==> src/rtl/fp_matmul_pkg.sv <==
// Shared types and helpers for the sequential fixed-point matrix multiplier.
// The requantise function is also used by the softmax block.
package fp_matmul_pkg;

   typedef enum logic [1:0] {
      IDLE,
      MAC,
      EMIT
   } state_t;

   function automatic int acc_width(input int in_w, input int col_1);
      return 2 * in_w + $clog2(col_1) + 1;
   endfunction

   function automatic int requant_shift(input int in_frac, input int out_frac);
      return 2 * in_frac - out_frac;
   endfunction

   // Round half up, then clamp to the signed out_w range.
   function automatic longint requantise(input longint acc, input int sh, input int out_w);
      longint v;
      longint hi;
      longint lo;
      v = acc;
      if (sh > 0) begin
         v = (v + (longint'(1) <<< (sh - 1))) >>> sh;
      end
      hi = (longint'(1) <<< (out_w - 1)) - 1;
      lo = -(longint'(1) <<< (out_w - 1));
      if (v > hi) begin
         v = hi;
      end else if (v < lo) begin
         v = lo;
      end
      return v;
   endfunction

endpackage

==> src/rtl/fp_mac_lane.sv <==
// One signed multiply-accumulate lane. acc_next exposes the sum being
// written this cycle so the final value can be requantised without a bubble.
module fp_mac_lane #(
   parameter int IN_W  = 16,
   parameter int ACC_W = 35
) (
   input  logic                    clk,
   input  logic                    rst_n,
   input  logic                    clr,
   input  logic                    en,
   input  logic signed [IN_W-1:0]  a,
   input  logic signed [IN_W-1:0]  b,
   output logic signed [ACC_W-1:0] acc_next
);

   logic signed [2*IN_W-1:0] prod;
   logic signed [ACC_W-1:0]  acc;

   assign prod     = a * b;
   assign acc_next = acc + ACC_W'(prod);

   always_ff @(posedge clk or negedge rst_n) begin
      if (!rst_n) begin
         acc <= '0;
      end else if (clr) begin
         acc <= '0;
      end else if (en) begin
         acc <= acc_next;
      end
   end

endmodule

==> src/rtl/fp_matmul_seq.sv <==
// Sequential fixed-point C = A x B, LANES output columns per group, with
// start/busy/done handshake and valid/ready output backpressure.
module fp_matmul_seq
   import fp_matmul_pkg::*;
#(
   parameter int IN_W     = 16,
   parameter int IN_FRAC  = 8,
   parameter int OUT_W    = 16,
   parameter int OUT_FRAC = 8,
   parameter int ROW_1    = 8,
   parameter int COL_1    = 4,
   parameter int COL_2    = 8,
   parameter int LANES    = 2,
   parameter int ACC_W    = acc_width(IN_W, COL_1),
   localparam int ROW_W   = (ROW_1 > 1) ? $clog2(ROW_1) : 1,
   localparam int COL_W   = (COL_2 > 1) ? $clog2(COL_2) : 1
) (
   input  logic                     clk,
   input  logic                     rst_n,
   input  logic                     start,
   input  logic [ROW_1*COL_1*IN_W-1:0] mat_in1,
   input  logic [COL_1*COL_2*IN_W-1:0] mat_in2,
   output logic                     busy,
   output logic                     out_valid,
   input  logic                     out_ready,
   output logic [LANES*OUT_W-1:0]   out_data,
   output logic [ROW_W-1:0]         out_row,
   output logic [COL_W-1:0]         out_col,
   output logic                     done
);

   localparam int K_W = (COL_1 > 1) ? $clog2(COL_1) : 1;
   localparam int SH  = requant_shift(IN_FRAC, OUT_FRAC);

   state_t                         state;
   logic [ROW_1*COL_1*IN_W-1:0]    a_reg;
   logic [COL_1*COL_2*IN_W-1:0]    b_reg;
   logic [ROW_W-1:0]               row;
   logic [COL_W-1:0]               col;
   logic [K_W-1:0]                 k;

   logic signed [IN_W-1:0]         a_elem;
   logic signed [IN_W-1:0]         b_elem   [LANES];
   logic signed [ACC_W-1:0]        acc_next [LANES];
   longint                         rq       [LANES];
   logic [LANES*OUT_W-1:0]         requant_bus;
   logic                           lane_clr;
   logic                           lane_en;

   assign lane_clr = (state != MAC);
   assign lane_en  = (state == MAC);

   // Every lane shares A[row][k] and takes its own column of B.
   always_comb begin
      a_elem = a_reg[(int'(row) * COL_1 + int'(k)) * IN_W +: IN_W];
      for (int l = 0; l < LANES; l++) begin
         b_elem[l] = b_reg[(int'(k) * COL_2 + int'(col) + l) * IN_W +: IN_W];
      end
   end

   for (genvar g = 0; g < LANES; g++) begin : g_lane
      fp_mac_lane #(
         .IN_W  (IN_W),
         .ACC_W (ACC_W)
      ) u_lane (
         .clk      (clk),
         .rst_n    (rst_n),
         .clr      (lane_clr),
         .en       (lane_en),
         .a        (a_elem),
         .b        (b_elem[g]),
         .acc_next (acc_next[g])
      );
   end

   always_comb begin
      requant_bus = '0;
      for (int l = 0; l < LANES; l++) begin
         rq[l] = requantise(longint'(acc_next[l]), SH, OUT_W);
         requant_bus[l*OUT_W +: OUT_W] = rq[l][OUT_W-1:0];
      end
   end

   always_ff @(posedge clk or negedge rst_n) begin
      if (!rst_n) begin
         state     <= IDLE;
         busy      <= 1'b0;
         out_valid <= 1'b0;
         done      <= 1'b0;
         out_data  <= '0;
         out_row   <= '0;
         out_col   <= '0;
         row       <= '0;
         col       <= '0;
         k         <= '0;
         a_reg     <= '0;
         b_reg     <= '0;
      end else begin
         done <= 1'b0;
         case (state)
            IDLE: begin
               if (start) begin
                  a_reg <= mat_in1;
                  b_reg <= mat_in2;
                  row   <= '0;
                  col   <= '0;
                  k     <= '0;
                  busy  <= 1'b1;
                  state <= MAC;
               end
            end
            MAC: begin
               if (k == K_W'(COL_1 - 1)) begin
                  out_data  <= requant_bus;
                  out_row   <= row;
                  out_col   <= col;
                  out_valid <= 1'b1;
                  state     <= EMIT;
               end else begin
                  k <= k + 1'b1;
               end
            end
            EMIT: begin
               if (out_ready) begin
                  k         <= '0;
                  out_valid <= 1'b0;
                  if (int'(col) + LANES < COL_2) begin
                     col   <= col + COL_W'(LANES);
                     state <= MAC;
                  end else if (int'(row) < ROW_1 - 1) begin
                     row   <= row + 1'b1;
                     col   <= '0;
                     state <= MAC;
                  end else begin
                     busy  <= 1'b0;
                     done  <= 1'b1;
                     state <= IDLE;
                  end
               end
            end
            default: state <= IDLE;
         endcase
      end
   end

endmodule

==> config.mk <==
export PLATFORM = asap7
export DESIGN_NAME = fp_matmul_seq
export DESIGN_NICKNAME = d
export VERILOG_FILES = /design/src/rtl/fp_matmul_pkg.sv /design/src/rtl/fp_mac_lane.sv /design/src/rtl/fp_matmul_seq.sv
export SDC_FILE = /design/constraint.sdc
export NUM_CORES = 2
export LEC_CHECK = 0
export BUFFER_PORTS_ARGS = -buffer_cell BUFx4_ASAP7_75t_R
export CORE_MARGIN = 1.2
export CORE_UTILIZATION = 55
export CORNER = TC
export DETAILED_ROUTE_END_ITERATION = 10
export GPL_TIMING_DRIVEN = 0
export PLACE_DENSITY = 0.74
export SLEW_MARGIN = 20
export SYNTH_ARGS = -nofsm -noshare
export SYNTH_HDL_FRONTEND = slang
export SYNTH_SLANG_ARGS = --single-unit
export TNS_END_PERCENT = 20
==> constraint.sdc <==
# times in ps, capacitances in fF
create_clock -name clk -period 2040 [get_ports clk]
set_input_delay 408 -clock clk [delete_from_list [all_inputs] [get_ports clk]]
set_output_delay 408 -clock clk [all_outputs]
set_load 10 [all_outputs]
==> summary.md <==
| Metric | Value |
|---|---|
| Worst Hold Class | `flop to flop` |
| Post-Place Setup Slack | `-22.0 ps` |
| Clk buf depth | `3` |
| Crit-path leading delay family | `buffers and inverters` |
| Initial core utilization | `55.4%` |
| Critical path endpoint category | `flop` |
| Num rows | `171` |
| Slew Limit Fails | `0` |
| Clock Latency Late Sink | `105 ps` |
| DR vias | `97.6k` |
| GRT Total Usage | `21.4%` |
| Required time of the critical path | `2115 ps` |
| Fin crit share | `98.8%` |
| Chip Height | `48.8 um` |
| Status | `finished clean` |
| Wirelength per Cell | `3.70 um` |
| Final WL | `43700 um` |
| Yosys warnings | `1` |
| Core area | `2140 sq um` |
| Number of global-route vias before repair | `86.8k` |
| Maximum fanout along the worst path | `10` |
| Most common cell in the synthesized netlist | `INVx1` |
| Placed cells | `11.7k` |
| Clk slew on worst S/H paths | `16 ps` |
| Avg Vias per Cell | `8.25` |
| Clock root cell | `BUFx16f` |
| Startpoint Class | `flop` |
| Synth Register Bits | `1143` |
| Most used cell, CP | `BUFx2` |
| Post-synth top area cell | `DFFASRHQNx1` |
| Netlist cell types | `53` |
| Post-synthesis cell count | `9043` |
| Max_slew headroom | `11.1%` |
| Layout Nets | `12.9k` |
| # fillers | `11.6k` |
| Register area share after synthesis | `36.6%` |
| Worst EP arrival | `2091 ps` |
| Max-cap violations | `0` |
| Worst stage delay on the critical path | `178 ps` |
| Antenna Nets Post-Route | `0` |
| H-tree levels | `3` |
| TritonCTS Sinks | `1143` |
| Fin crit period | `2016 ps` |
| Die area | `2380 sq um` |
| Finished Layout Cells | `11.8k` |
| First-pass GRT wire length | `59200 um` |
| Top cell type's share of synthesized area | `36.6%` |
| CTS buffer count | `66` |
| Drt pass-1 iters | `6` |
| Fin worst setup slack | `24.0 ps` |
| Setup tns final | `0 ps` |
| Kind of critical path | `flop to flop` |
| Die W | `48.8 um` |
| Tightest Pin Transition | `285 ps` |
| Critical path buffers and inverters | `15` |
| RePlAce Congestion | `0.691` |
| HPWL Detailed | `35700 um` |
| Peak Freq | `496 MHz` |
| # port buffers | `1067` |
| Ant diodes | `0` |
| Hold Fails Final Rpt | `0` |
| Global route total overflow | `0` |
| Area grow syn2layout | `18.3%` |
| Top FF cell, synth | `DFFASRHQNx1` |
| CTS tree | `done` |
| Unrepaired setup endpoints after global routing | `no` |
| Mapped Area | `1190 sq um` |
| Ys async rst share | `100%` |
| Num ports | `1069` |
| Largest net degree at the start of global routing | `115` |
| Slowest stage cell, crit path | `FAx1` |
| Layout cell share with drive strength beyond 1 | `30.9%` |
| Final count of negative-setup-slack endpoints | `0` |
| DRC | `0` |
| DR iter-0 viols | `2754` |
| Ranking of synthesized cells by area | `DFFASRHQNx1 37%, FAx1 9.7%, AO21x1 9.2%, NOR2x1 8.6%, INVx1 5.0%` |
| Worst Skew | `18.8 ps` |
| Commonest cells post-synth | `1364 x INVx1, 1248 x AO21x1, 1159 x NOR2x1` |
| Synth Area per Inst | `0.131 sq um` |
## cell families after synthesis
logic type,synth area share (%)
adders and majority gates,10.8
buffers and inverters,8.71
xor gates and xnor gates,4.81
AOI/OAI and AO/OA,17.9
other,0.00738
DFF,36.6
and+or+nand+nor,21.2
## routing by layer
metal	vias to the layer above	track usage, %	wire, um
M1	30900	-	-
M2	53300	42.0	10800
M3	11300	42.1	20400
M4	1975	13.0	9250
M5	148	8.53	3020
M6	14	0.515	200
M7	-	0.127	37
## worst register-to-register path, delay by kind of cell, from the launching register on
| kind | cells | stage delay (ps) |
|---|---|---|
| adders and majority gates | 4 | 503 |
| xor gates and xnor gates | 3 | 166 |
| DFF | 1 | 55 |
| AOI/OAI and AO/OA | 7 | 221 |
| buffers and inverters | 15 | 786 |
| and+or+nand+nor | 9 | 258 |
## metrics by stage
| step | cell area [sq um] | hold WS [ps] | utilization (%) |
|---|---|---|---|
| global placement | 1360 | 57.2 | 63.4 |
| detailed placement | 1360 | 56.8 | 63.7 |
| global route | 1400 | 58.2 | 65.5 |
| floorplan | 1240 | 55.2 | - |
| CTS | 1400 | 57.2 | 65.4 |
| finish | 1400 | 57.0 | 65.5 |
## final cells by class
type                       instances  area [sq um]  share of cell area, %
sequential                      1143           433                   30.9
tap                              428          12.5                  0.890
buffer                           575          43.3                   3.09
clock buffer                      97          33.4                   2.38
clock inverter                    24          4.04                  0.288
timing repair buffer            1099           117                   8.35
tie                             1144          50.0                   3.57
multi-input combinational       5954           649                   46.3
inverter                        1368          59.9                   4.27
## what timing repair did
action / in CTS / in global routing
setup buffers: 2 / 15
hold buffers: 0 / 0
endpoints found under the setup margin: 20 / 30
pin swaps: 3 / 11
gates resized for setup: 1 / 0
## cell usage in the layout, fill, tap and decap left out, types with 9 or more instances in the layout
master	count
INVx1	1364
NOR2x1	1159
AND2x2	524
NAND3x1	9
AO221x1	16
AND3x1	129
OR3x1	152
OA21x2	173
OR4x1	24
AOI21x1	46
AO32x1	20
AO211x2	9
AOI22x1	19
BUFx24	75
OA211x2	412
OAI21x1	115
OR5x1	10
BUFx2	550
BUFx3	37
BUFx8	10
BUFx4	1066
NAND2x2	9
TIEHIx1	1143
NAND2x1	635
DFFASRHQNx1	1143
NOR3x1	9
XNOR2x2	239
AND5x1	13
AOI211x1	12
BUFx16f	9
AND4x1	31
AO21x1	1248
OR2x2	121
MAJx2	94
XOR2x2	113
BUFx10	9
FAx1	565
## worst paths after layout
path,from,end,slack (ps),cells after the start
max reg2reg,col[1]$_DFFE_PN0P_,out_data[9]$_DFFE_PN0P_,24,38
min,out_data[14]$_DFFE_PN0P_,out_data[14]$_DFFE_PN0P_,57,1
min reg2reg,out_data[14]$_DFFE_PN0P_,out_data[14]$_DFFE_PN0P_,57,1
min in group asynchronous,rst_n,a_reg[408]$_DFFE_PN0P_,313,1
max in group asynchronous,rst_n,b_reg[476]$_DFFE_PN0P_,1264,6
max,col[1]$_DFFE_PN0P_,out_data[9]$_DFFE_PN0P_,24,38
Power is left out: the tool's default activity adds up to more than one toggle a clock period on the data nets, which glitch-free logic cannot reach.
